## config.mk

```make
export PLATFORM = asap7
export DESIGN_NAME = hazard_ctrl_flat
export DESIGN_NICKNAME = d
export VERILOG_FILES = /design/src/rtl/hazard_pkg.sv /design/src/rtl/hazard_ctrl_if.sv /design/src/rtl/hazard_fwd_sel.sv /design/src/rtl/hazard_ctrl.sv /design/src/flat_wrapper.sv
export SDC_FILE = /design/constraint.sdc
export NUM_CORES = 1
export LEC_CHECK = 0
export ABC_AREA = 0
export BUFFER_PORTS_ARGS = -buffer_cell BUFx2_ASAP7_75t_R
export CAP_MARGIN = 5
export CORE_ASPECT_RATIO = 0.8
export CORE_UTILIZATION = 45
export CORNER = BC
export CTS_CLUSTER_DIAMETER = 50
export DETAILED_ROUTE_END_ITERATION = 10
export PLACE_DENSITY = 0.66
export SLEW_MARGIN = 20
export SYNTH_ARGS = -nofsm -noshare
export SYNTH_HDL_FRONTEND = slang
export SYNTH_SLANG_ARGS = --single-unit
export TNS_END_PERCENT = 100
```

## constraint.sdc

```tcl
# times in ps, capacitances in fF
create_clock -name clk -period 309 [get_ports clk]
set_clock_uncertainty 20 [all_clocks]
set_input_delay 15.45 -clock clk [delete_from_list [all_inputs] [get_ports clk]]
set_output_delay 15.45 -clock clk [all_outputs]
set_load 0.5 [all_outputs]
```

## src/rtl/hazard_pkg.sv

```systemverilog
// Shared definitions for the pipeline hazard controller: forward-select codes
// and the load-use stall FSM encoding.
package hazard_pkg;

  localparam logic [1:0] FWD_RF  = 2'b00;
  localparam logic [1:0] FWD_WB  = 2'b01;
  localparam logic [1:0] FWD_MEM = 2'b10;

  // Wide enough for the largest legal bubble count (7).
  localparam int unsigned STALL_CNT_W = 3;

  typedef enum logic {
    StIdle,
    StLuStall
  } hz_state_e;

endpackage

```

## src/rtl/hazard_ctrl_if.sv

```systemverilog
// Pipeline-to-hazard-controller signal bundle. The pipeline drives the
// register indices and status bits; the controller returns the selects and stalls.
interface hazard_ctrl_if #(
  parameter int unsigned AW    = 5,
  parameter int unsigned CNT_W = 32
);
  logic [AW-1:0]    rs1D, rs2D, rs1E, rs2E, rdE, rdM, rdW;
  logic             memreadE, regwriteM, regwriteW, pcsrcE, dmem_busy, clr_cnt;
  logic [1:0]       forwardAE, forwardBE;
  logic             stallF, stallD, freeze, flushD, flushE;
  logic [CNT_W-1:0] stall_cnt, flush_cnt;

  modport master (
    output rs1D, rs2D, rs1E, rs2E, rdE, rdM, rdW,
    output memreadE, regwriteM, regwriteW, pcsrcE, dmem_busy, clr_cnt,
    input  forwardAE, forwardBE, stallF, stallD, freeze, flushD, flushE,
    input  stall_cnt, flush_cnt
  );

  modport slave (
    input  rs1D, rs2D, rs1E, rs2E, rdE, rdM, rdW,
    input  memreadE, regwriteM, regwriteW, pcsrcE, dmem_busy, clr_cnt,
    output forwardAE, forwardBE, stallF, stallD, freeze, flushD, flushE,
    output stall_cnt, flush_cnt
  );
endinterface

```

## src/rtl/hazard_fwd_sel.sv

```systemverilog
// Operand forwarding select for one EX source register; MEM beats WB and
// register 0 is never forwarded.
module hazard_fwd_sel #(
  parameter int unsigned AW = 5
) (
  input  logic [AW-1:0] rsE,
  input  logic [AW-1:0] rdM,
  input  logic [AW-1:0] rdW,
  input  logic          regwriteM,
  input  logic          regwriteW,
  output logic [1:0]    sel
);
  import hazard_pkg::*;

  always_comb begin
    sel = FWD_RF;
    if (regwriteW && (rdW != '0) && (rdW == rsE)) sel = FWD_WB;
    if (regwriteM && (rdM != '0) && (rdM == rsE)) sel = FWD_MEM;
  end

endmodule

```

## src/rtl/hazard_ctrl.sv

```systemverilog
// Hazard controller: EX forwarding, load-use bubble insertion, branch squash,
// dmem freeze and saturating stall/flush event counters.
module hazard_ctrl #(
  parameter int unsigned AW         = 5,
  parameter int unsigned LOAD_STALL = 1,
  parameter int unsigned CNT_W      = 32
) (
  input logic          clk,
  input logic          rst,
  hazard_ctrl_if.slave bus
);
  import hazard_pkg::*;

  hz_state_e              r_state, w_state_nxt;
  logic [STALL_CNT_W-1:0] r_cnt, w_cnt_nxt;
  logic [CNT_W-1:0]       r_stall_cnt, r_flush_cnt;
  logic [1:0]             w_fwd_a, w_fwd_b;
  logic                   w_luh, w_stall_ev, w_flush_ev;
  logic                   w_stall, w_freeze, w_flush_d, w_flush_e;

  hazard_fwd_sel #(.AW(AW)) u_fwd_a (
    .rsE       (bus.rs1E),
    .rdM       (bus.rdM),
    .rdW       (bus.rdW),
    .regwriteM (bus.regwriteM),
    .regwriteW (bus.regwriteW),
    .sel       (w_fwd_a)
  );

  hazard_fwd_sel #(.AW(AW)) u_fwd_b (
    .rsE       (bus.rs2E),
    .rdM       (bus.rdM),
    .rdW       (bus.rdW),
    .regwriteM (bus.regwriteM),
    .regwriteW (bus.regwriteW),
    .sel       (w_fwd_b)
  );

  assign w_luh = bus.memreadE && (bus.rdE != '0) &&
                 ((bus.rdE == bus.rs1D) || (bus.rdE == bus.rs2D));

  always_comb begin
    w_state_nxt = r_state;
    w_cnt_nxt   = r_cnt;
    w_stall     = 1'b0;
    w_freeze    = 1'b0;
    w_flush_d   = 1'b0;
    w_flush_e   = 1'b0;
    w_stall_ev  = 1'b0;
    w_flush_ev  = 1'b0;
    if (bus.dmem_busy) begin
      // Everything holds, including the bubble countdown.
      w_freeze = 1'b1;
      w_stall  = 1'b1;
    end else if (bus.pcsrcE) begin
      w_flush_d   = 1'b1;
      w_flush_e   = 1'b1;
      w_flush_ev  = 1'b1;
      w_state_nxt = StIdle;
      w_cnt_nxt   = '0;
    end else if (r_state == StLuStall) begin
      w_stall    = 1'b1;
      w_flush_e  = 1'b1;
      w_stall_ev = 1'b1;
      w_cnt_nxt  = r_cnt - 1'b1;
      if (r_cnt == STALL_CNT_W'(1)) w_state_nxt = StIdle;
    end else if (w_luh) begin
      w_stall    = 1'b1;
      w_flush_e  = 1'b1;
      w_stall_ev = 1'b1;
      if (LOAD_STALL > 1) begin
        w_state_nxt = StLuStall;
        w_cnt_nxt   = STALL_CNT_W'(LOAD_STALL - 1);
      end
    end
  end

  always_ff @(posedge clk or negedge rst) begin
    if (!rst) begin
      r_state     <= StIdle;
      r_cnt       <= '0;
      r_stall_cnt <= '0;
      r_flush_cnt <= '0;
    end else begin
      r_state <= w_state_nxt;
      r_cnt   <= w_cnt_nxt;
      if (bus.clr_cnt) begin
        r_stall_cnt <= '0;
        r_flush_cnt <= '0;
      end else begin
        if (w_stall_ev && (r_stall_cnt != '1)) r_stall_cnt <= r_stall_cnt + CNT_W'(1);
        if (w_flush_ev && (r_flush_cnt != '1)) r_flush_cnt <= r_flush_cnt + CNT_W'(1);
      end
    end
  end

  // Combinational outputs are masked so reset reads all-zero regardless of inputs.
  always_comb begin
    bus.forwardAE = rst ? w_fwd_a : FWD_RF;
    bus.forwardBE = rst ? w_fwd_b : FWD_RF;
    bus.stallF    = rst & w_stall;
    bus.stallD    = rst & w_stall;
    bus.freeze    = rst & w_freeze;
    bus.flushD    = rst & w_flush_d;
    bus.flushE    = rst & w_flush_e;
    bus.stall_cnt = r_stall_cnt;
    bus.flush_cnt = r_flush_cnt;
  end

endmodule

```

## src/flat_wrapper.sv

```systemverilog
// flat-port wrapper written by rule: the top's interface ports become plain ports
module hazard_ctrl_flat import hazard_pkg::*;
#(
  parameter int unsigned AW         = 5,
  parameter int unsigned LOAD_STALL = 1,
  parameter int unsigned CNT_W      = 32
)
  (clk, rst, bus_rs1D, bus_rs2D, bus_rs1E, bus_rs2E, bus_rdE, bus_rdM, bus_rdW, bus_memreadE, bus_regwriteM, bus_regwriteW, bus_pcsrcE, bus_dmem_busy, bus_clr_cnt, bus_forwardAE, bus_forwardBE, bus_stallF, bus_stallD, bus_freeze, bus_flushD, bus_flushE, bus_stall_cnt, bus_flush_cnt);
  hazard_ctrl_if #(.AW(AW), .CNT_W(CNT_W)) bus_i ();
  input logic clk;
  input logic rst;
  input wire logic [$bits(bus_i.rs1D)-1:0] bus_rs1D;
  input wire logic [$bits(bus_i.rs2D)-1:0] bus_rs2D;
  input wire logic [$bits(bus_i.rs1E)-1:0] bus_rs1E;
  input wire logic [$bits(bus_i.rs2E)-1:0] bus_rs2E;
  input wire logic [$bits(bus_i.rdE)-1:0] bus_rdE;
  input wire logic [$bits(bus_i.rdM)-1:0] bus_rdM;
  input wire logic [$bits(bus_i.rdW)-1:0] bus_rdW;
  input wire logic [$bits(bus_i.memreadE)-1:0] bus_memreadE;
  input wire logic [$bits(bus_i.regwriteM)-1:0] bus_regwriteM;
  input wire logic [$bits(bus_i.regwriteW)-1:0] bus_regwriteW;
  input wire logic [$bits(bus_i.pcsrcE)-1:0] bus_pcsrcE;
  input wire logic [$bits(bus_i.dmem_busy)-1:0] bus_dmem_busy;
  input wire logic [$bits(bus_i.clr_cnt)-1:0] bus_clr_cnt;
  output wire logic [$bits(bus_i.forwardAE)-1:0] bus_forwardAE;
  output wire logic [$bits(bus_i.forwardBE)-1:0] bus_forwardBE;
  output wire logic [$bits(bus_i.stallF)-1:0] bus_stallF;
  output wire logic [$bits(bus_i.stallD)-1:0] bus_stallD;
  output wire logic [$bits(bus_i.freeze)-1:0] bus_freeze;
  output wire logic [$bits(bus_i.flushD)-1:0] bus_flushD;
  output wire logic [$bits(bus_i.flushE)-1:0] bus_flushE;
  output wire logic [$bits(bus_i.stall_cnt)-1:0] bus_stall_cnt;
  output wire logic [$bits(bus_i.flush_cnt)-1:0] bus_flush_cnt;
  assign bus_i.rs1D = bus_rs1D;
  assign bus_i.rs2D = bus_rs2D;
  assign bus_i.rs1E = bus_rs1E;
  assign bus_i.rs2E = bus_rs2E;
  assign bus_i.rdE = bus_rdE;
  assign bus_i.rdM = bus_rdM;
  assign bus_i.rdW = bus_rdW;
  assign bus_i.memreadE = bus_memreadE;
  assign bus_i.regwriteM = bus_regwriteM;
  assign bus_i.regwriteW = bus_regwriteW;
  assign bus_i.pcsrcE = bus_pcsrcE;
  assign bus_i.dmem_busy = bus_dmem_busy;
  assign bus_i.clr_cnt = bus_clr_cnt;
  assign bus_forwardAE = bus_i.forwardAE;
  assign bus_forwardBE = bus_i.forwardBE;
  assign bus_stallF = bus_i.stallF;
  assign bus_stallD = bus_i.stallD;
  assign bus_freeze = bus_i.freeze;
  assign bus_flushD = bus_i.flushD;
  assign bus_flushE = bus_i.flushE;
  assign bus_stall_cnt = bus_i.stall_cnt;
  assign bus_flush_cnt = bus_i.flush_cnt;
  hazard_ctrl #(.AW(AW), .LOAD_STALL(LOAD_STALL), .CNT_W(CNT_W)) u_core (.clk(clk), .rst(rst), .bus(bus_i));
endmodule
```

==> results.cfg, run 1 <==
[worst_setup_path]
crit_top_cell = OR3x1
crit_path_cell_trace = OR5x1 > OR4x1 > OR3x1 > NOR2x1 > BUFx3 > OR3x1 > OA211x2
crit_path_end_kind = flop
reg2reg_slack_ps = 24
rr_worst_depth = 7
crit_fanout = 19
crit_type = flop to flop
cpMaxStageDelayCell = DFFASRHQNx1
cp_slowest_stage_delay_ps = 54
reg2reg_from = u_core.bus.stall_cnt[1]
timing.rr.end = u_core.bus.stall_cnt[6]
setup.worst_path.start_class = flop
cp-endpoint = u_core.bus.stall_cnt[6]
crit_arrival_ps = 300
startpoint = u_core.bus.stall_cnt[1]
crit_required_ps = 323

[cells_and_area]
final_common_cell = BUFx2
layout-drive-gt1-share_pct = 37.7
mostFrequentLayoutCells = 127 x BUFx2, 80 x INVx1, 68 x DFFASRHQNx1, 68 x TIEHIx1, 38 x OR3x1
antenna_cells_inserted = 0
area_growth_pct = 22.7
nNetsFinal = 715

[global_routing]
grt_pass1_wl_mm = 2.39
grt_max_degree = 69
grt.overflow.total = 0
grt_pass1_vias = 5018
track_usage_pct = 9.16

[status]
outcome = finished, final reports clean

[detailed_routing]
wirelength_mm = 1.48
vias_per_cell = 7.06
dr.pass1.iters = 4
ant_nets = 0
drcViolationCount = 0
dr.first_iter.drc_count = 123
wl_per_cell_um = 1.96
num_vias = 5332

[cts]
htreeDepth = 3
cts_made_buffers = 9
worstSkewPairLatency_ps = 48
clock_path_buffers = 2
clock-sinks = 68
cts_tree = built
clkTransAtPathRegs_ps = 18
root_buffer = BUFx4

[sta]
rsz0062_at_grt = no
setup_violations = 0
report.final.slew_viol_count = 0
tns_ps = 0
fmax_ghz = 3.50
worstMarginPinSlew_ps = 165
max_slew_margin_pct = 48.5
timing.final.crit_share_pct = 92.4
hold_violations = 0
whs_ps = 2.86
min_period_ps = 285

[logic_synthesis]
synth_area_um2 = 66.5
synth_cell_types = 31
synth_seq_cells = 68
ys_seq_area_share_pct = 38.8
yosysWarnings = 1
avgSynthCellArea_um2 = 0.138
syn_inst = 481

[power_and_ir_drop]
p_per_area_nw_per_um2 = 6490
ir_drop_mv = 2.70
total_leakage_power_nw = 41.6

[placed_design]
hpwl_mm = 1.11
place_congestion = 0.566
io_buffers = 115

[die]
start_util_pct = 46.6
die_h_um = 12.9
core_region_area_um2 = 143
fp-row-count = 39
top_level_ports = 116
design.die.area_um2 = 201
die_w_um = 15.6

[flow_run]
cap_violations = 0

[worst_hold_path]
hold_path.class = input port to flop
[per-layer routing]
layer / global-route usage [%] / vias up / wire length [µm]
M1: - / 1967 / -
M2: 21.3 / 2927 / 576
M3: 17.0 / 370 / 672
M4: 4.36 / 68 / 186
M5: 2.52 / 0 / 45
M6: 0 / 0 / 0
M7: 0 / - / 0
[worst max-delay path: cells and delay by family (launching register included)]
kind                   cells  cell delay [ps]
and+or+nand+nor            5              142
DFF                        1               54
buffers and inverters      1               29
AOI/OAI and AO/OA          1               21
[cell usage after synthesis]
master / n / area share (%)
INVx1: 80 / 5.3
OR5x1: 17 / 3.0
OR2x2: 15 / 2.0
OR3x1: 38 / 5.0
OAI21x1: 10 / 1.8
BUFx2: 19 / 2.1
BUFx6f: 4 / 0.88
OA21x2: 8 / 1.2
AO32x1: 1 / 0.18
NOR2x1: 17 / 2.2
AND3x2: 1 / 0.15
NAND3x1: 1 / 0.24
AOI211x1: 8 / 2.1
AOI221x1: 3 / 0.92
OA211x2: 13 / 2.3
AND2x2: 13 / 1.7
AO21x1: 15 / 2.0
AND3x1: 36 / 4.7
AND4x1: 2 / 0.31
AND2x4: 1 / 0.22
DFFASRHQNx1: 68 / 39
TIEHIx1: 1 / 0.066
AND5x1: 5 / 0.88
OR4x1: 22 / 3.4
NAND2x1: 17 / 2.2
XNOR2x2: 37 / 8.9
XOR2x2: 5 / 1.2
AO31x2: 6 / 2.1
NOR3x1: 7 / 1.7
AOI21x1: 7 / 1.2
OA31x2: 4 / 1.3
[logic make-up (layout without fill, tap and decap cells)]
family                 after synthesis  count (layout)  synth area share [%]
AO/OA/AOI/OAI                       75              75                  15.1
XOR/XNOR                            42              42                  10.1
buffers and inverters              103             232                  8.22
flip-flops                          68              68                  38.8
other                                1              68                0.0658
AND/OR/NAND/NOR                    192             192                  27.7
[worst min-delay path by stage]
stage                                   startpoint                       end  slack [ps]  depth (start not counted)
final                                   bus_pcsrcE  u_core.bus.flush_cnt[31]           3                          5
after global routing                 bus_dmem_busy           u_core.r_cnt[1]           3                          4
after CTS                               bus_pcsrcE  u_core.bus.flush_cnt[31]         0.4                          5
after detailed placement  u_core.bus.stall_cnt[11]  u_core.bus.stall_cnt[11]          22                          1
after floorplan                                rst   u_core.bus.flush_cnt[0]         -21                          0
after global placement    u_core.bus.stall_cnt[11]  u_core.bus.stall_cnt[11]          22                          1
[registers in the layout, summed over array words and instances, names as in the netlist]
signal and flops:
u_core.bus.flush_cnt 32, u_core.bus.stall_cnt 32, u_core.r_state 1, u_core.r_cnt 3
[per-stage QoR]
stage	area (µm²)	util [%]	setup slack (ps)	total power, mW	instances
floorplan	69.4	-	21.4	0.245	548
global placement	79.0	55.3	32.5	0.274	728
detailed placement	79.0	55.3	29.8	0.275	728
CTS	81.6	57.2	25.7	0.533	755
global route	81.6	57.2	16.6	0.548	755
finish	81.6	57.2	23.5	0.530	755
[cell type report]
| class | count | area [µm²] |
|---|---|---|
| multi-input combinational | 309 | 35.2 |
| sequential | 68 | 25.8 |
| tie | 68 | 2.97 |
| clock buffer | 12 | 1.46 |
| clock inverter | 4 | 0.365 |
| tap | 78 | 2.27 |
| timing repair buffer | 136 | 10.1 |
| inverter | 80 | 3.50 |
| fill | 780 | 61.1 |
[what timing repair did]
action	4_1_cts	5_1_grt
setup buffers	0	0
endpoints found under the hold margin	38	0
hold buffers	11	0
resized for setup	0	0
[where the power goes]
part | internal (mW) | leakage (nW) | total [mW] | switching [mW]
sequential | 0.181 | 6.76 | 0.183 | 0.00162
clock | 0.126 | 1.46 | 0.256 | 0.131
combinational | 0.0442 | 33.4 | 0.0909 | 0.0467
total | 0.351 | 41.6 | 0.530 | 0.179
No activity file was read; power rests on OpenSTA's default activity.
==> run 2, diff against run 1 <==
--- a/config.mk
+++ b/config.mk
@@ -14,6 +14,7 @@
 export CTS_CLUSTER_DIAMETER = 50
 export DETAILED_ROUTE_END_ITERATION = 10
 export PLACE_DENSITY = 0.66
+export RECOVER_POWER = 50
 export SLEW_MARGIN = 20
 export SYNTH_ARGS = -nofsm -noshare
 export SYNTH_HDL_FRONTEND = slang
==> run 2 against run 1 <==
Non-clock buffer count did not move; sequential power is essentially flat; final cell count did not move; die area stayed put; register-to-register slack barely moved; routed wire length unchanged; sequential share of layout area about the same; global-route usage unchanged; highest routed layer unchanged.
==> results.cfg, run 2 (synthesized netlist as in run 1, its figures left out) <==
[detailed_routing]
dr.pass1.iters = 4
vias_per_cell = 7.06
ant_nets = 0
wirelength_mm = 1.48
num_vias = 5331
drcViolationCount = 0
wl_per_cell_um = 1.96
dr.first_iter.drc_count = 123

[die]
die_w_um = 15.6
top_level_ports = 116
start_util_pct = 46.6
fp-row-count = 39
design.die.area_um2 = 201
core_region_area_um2 = 143
die_h_um = 12.9

[cts]
ctsResizeCount = 0
worstSkewPairLatency_ps = 48
clock_path_buffers = 2
cts_made_buffers = 9
clock-sinks = 68
cts_tree = built
clkTransAtPathRegs_ps = 18
ctsHoldBuffers = 11
htreeDepth = 3
root_buffer = BUFx4
post-cts-setup-buffers = 0

[sta]
report.final.slew_viol_count = 0
hold_violations = 0
timing.final.crit_share_pct = 92.4
worstMarginPinSlew_ps = 227
fmax_ghz = 3.50
max_slew_margin_pct = 29.1
tns_ps = 0
setup_violations = 0
rsz0062_at_grt = no
min_period_ps = 285

[placed_design]
place_congestion = 0.566
io_buffers = 115
hpwl_mm = 1.11

[worst_setup_path]
reg2reg_slack_ps = 24
crit_required_ps = 323
crit_type = flop to flop
setup.worst_path.start_class = flop
reg2reg_from = u_core.bus.stall_cnt[1]
crit_fanout = 19
crit_path_end_kind = flop
crit_arrival_ps = 300
startpoint = u_core.bus.stall_cnt[1]

[power_and_ir_drop]
p_per_area_nw_per_um2 = 6490
ir_drop_mv = 2.70
total_leakage_power_nw = 41.6
p_total_mw = 0.530

[global_routing]
grt_max_degree = 69
track_usage_pct = 9.16
grt.overflow.total = 0
grt_pass1_vias = 5018
grt_pass1_wl_mm = 2.39

[cells_and_area]
area_growth_pct = 22.7
final_common_cell = BUFx2
nNetsFinal = 715
layout-drive-gt1-share_pct = 37.7
mostFrequentLayoutCells = 128 x BUFx2, 80 x INVx1, 68 x DFFASRHQNx1, 68 x TIEHIx1, 38 x OR3x1
utilization_pct = 57.2
antenna_cells_inserted = 0

[flow_run]
cap_violations = 0

[status]
outcome = finished, final reports clean

[worst_hold_path]
hold_path.class = input port to flop
min-delay-start = bus_pcsrcE
-- run 2: metrics by stage --
stage          area (µm²)  setup WS [ps]  hold slack, ps  instances
5_1_grt              81.6           16.6            2.59        755
6_report             81.6           23.5            2.86        755
3_3_place_gp         79.0           32.5            22.4        728
3_5_place_dp         79.0           29.8            22.2        728
2_1_floorplan        69.4           21.4           -21.5        548
4_1_cts              81.6           25.7           0.354        755
-- run 2: critical path, cell delays in order, from the launching register on --
cell and delay [ps]:
DFFASRHQNx1 54, OR5x1 38, OR4x1 31, OR3x1 40, NOR2x1 12, BUFx3 29
OR3x1 21, OA211x2 21
-- run 2: final cells by class --
| class | count | area, µm² |
|---|---|---|
| tie cells | 68 | 2.97 |
| flip-flops and latches | 68 | 25.8 |
| inverters | 80 | 3.50 |
| fillers | 781 | 61.1 |
| multi-input cells | 309 | 35.2 |
| clock buffers | 12 | 1.46 |
| repair buffers | 136 | 10.0 |
| well taps | 78 | 2.27 |
| clock inverters | 4 | 0.365 |
-- run 2: per-layer routing --
metal  track usage [%]  wire, µm
M2                21.3       576
M3                17.0       672
M4                4.36       186
M5                2.52        45
M6                   0         0
M7                   0         0
-- run 2: path summary, 6_finish.rpt --
kind                                             to  cells past startpoint
max                         u_core.bus.stall_cnt[6]                      7
min                        u_core.bus.flush_cnt[31]                      5
max reg2reg                 u_core.bus.stall_cnt[6]                      7
min reg2reg                u_core.bus.stall_cnt[11]                      1
max in group asynchronous   u_core.bus.stall_cnt[3]                      3
min in group asynchronous           u_core.r_cnt[0]                      3
-- run 2: power breakdown --
group	internal (mW)	switching, mW
sequential	0.181	0.00162
combinational	0.0441	0.0467
clock	0.126	0.131
total	0.351	0.179
==> run 3, diff against run 2 <==
==> constraint.sdc (replaced) <==
# times in ps, capacitances in fF
create_clock -name clk -period 305 [get_ports clk]
set_clock_uncertainty 20 [all_clocks]
set_input_delay 15.25 -clock clk [delete_from_list [all_inputs] [get_ports clk]]
set_output_delay 15.25 -clock clk [all_outputs]
set_load 0.5 [all_outputs]
==> run 3 against run 2 <==
Critical path depth unchanged; combinational power rose by 1%; fmax down 0.39%; critical path type unchanged.
==> results.cfg, run 3 (synthesized netlist as in run 1, its figures left out) <==
[worst_setup_path]
crit_required_ps = 319
rr_worst_depth = 7
crit_type = flop to flop
crit_arrival_ps = 300
crit_path_end_kind = flop
reg2reg_slack_ps = 18
setup.worst_path.start_class = flop
crit_fanout = 19

[cts]
htreeDepth = 3
cts_tree = built
clock-sinks = 68
clkTransAtPathRegs_ps = 17
worstSkewPairLatency_ps = 48
clock_path_buffers = 2
root_buffer = BUFx4
post-cts-setup-buffers = 0
cts_made_buffers = 9

[detailed_routing]
num_vias = 5253
wirelength_mm = 1.50
wl_m4_um = 182
vias_per_cell = 6.96
top_layer_used = M5
m3WireLength_um = 690
wl_m2_um = 581
ant_nets = 0
drcViolationCount = 0
dr.first_iter.drc_count = 138
dr.pass1.iters = 3
wl_per_cell_um = 1.99

[die]
core_region_area_um2 = 143
top_level_ports = 116
fp-row-count = 39
design.die.area_um2 = 201
start_util_pct = 46.6
die_h_um = 12.9
die_w_um = 15.6

[cells_and_area]
nNetsFinal = 716
mostFrequentLayoutCells = 127 x BUFx2, 80 x INVx1, 68 x DFFASRHQNx1, 68 x TIEHIx1, 38 x OR3x1
fillers = 808
final_common_cell = BUFx2
area_growth_pct = 22.7
finalNonFillerCells = 755
layout-drive-gt1-share_pct = 37.7
antenna_cells_inserted = 0

[sta]
tns_ps = 0
timing.final.crit_share_pct = 94.0
report.final.slew_viol_count = 0
hold_violations = 0
fmax_ghz = 3.49
worstMarginPinSlew_ps = 155
max_slew_margin_pct = 51.4
rsz0062_at_grt = no
min_period_ps = 287
setup_violations = 0

[placed_design]
hpwl_mm = 1.14
dp.cells = 729
place_congestion = 0.570
io_buffers = 115

[power_and_ir_drop]
total_leakage_power_nw = 41.7
p_per_area_nw_per_um2 = 6460
ir_drop_mv = 2.85

[global_routing]
grt_pass1_wl_mm = 2.39
grt.overflow.total = 0
grt_pass1_vias = 4905
track_usage_pct = 9.25
grt_max_degree = 47

[flow_run]
cap_violations = 0

[status]
outcome = finished, final reports clean

[worst_hold_path]
hold_path.class = input port to asynchronous set/reset pin
-- run 3: cell count changes in the layout (fill, tap and decap cells not counted) --
cell and delta:
BUFx8 +2, INVx5 -2, BUFx12 -1, BUFx2 -1, BUFx3 +1, INVx3 +1
-- run 3: report_power, final --
part           internal (mW)  total, mW  switching, mW
registers              0.184      0.185        0.00166
logic                 0.0447     0.0917         0.0470
clock network          0.127      0.250          0.123
-- run 3: routing by layer --
| layer | GRT usage, % | vias to the layer above |
|---|---|---|
| M4 | 4.44 | 59 |
| M6 | 0 | 0 |
| M5 | 2.75 | 0 |
| M1 | - | 1968 |
| M2 | 21.7 | 2849 |
| M7 | 0 | - |
| M3 | 16.9 | 377 |
-- run 3: layout make-up --
class                           count  area (µm²)  share of cell area (%)
Multi-Input combinational cell    309        35.2                    43.1
Tie cell                           68        2.97                    3.64
Tap cell                           78        2.27                    2.79
Clock inverter                      3       0.233                   0.286
Inverter                           80        3.50                    4.29
Timing Repair Buffer              137        10.1                    12.4
Clock buffer                       12        1.50                    1.84
Sequential cell                    68        25.8                    31.6
-- run 3: timing repair --
item / in CTS / in global routing
endpoints found under the hold margin: 54 / 0
gates resized for setup: 0 / 0
hold buffers: 11 / 0
-- run 3: path summary, 6_finish.rpt --
path | from | endpoint
worst min-delay path | rst | u_core.r_cnt[0]
max in group asynchronous | rst | u_core.bus.stall_cnt[25]
worst max-delay path | u_core.bus.stall_cnt[20] | u_core.bus.stall_cnt[6]
worst min register to register | u_core.bus.stall_cnt[31] | u_core.bus.stall_cnt[31]
worst max register to register | u_core.bus.stall_cnt[20] | u_core.bus.stall_cnt[6]
min in group clk | bus_pcsrcE | u_core.bus.flush_cnt[31]
-- run 3: through the flow --
step                      area (µm²)  total power, mW  util, %  hold WS, ps  worst slack, ps
final                           81.6            0.527     57.2        0.807             18.4
after global routing            81.6            0.547     57.2        0.179             13.2
after CTS                       81.6            0.531     57.2        0.552             23.6
after detailed placement        79.1            0.279     55.4         14.0             26.8
after global placement          79.1            0.278     55.4         14.1             29.4
after floorplan                 69.4            0.249        -        -21.7             17.4
-- run 3: critical path: stages (launching register included) --
cell,delay [ps]
DFFASRHQNx1,54
OR4x1,33
OR5x1,36
OR3x1,41
NOR2x1,12
BUFx3,30
OR3x1,21
OA211x2,20
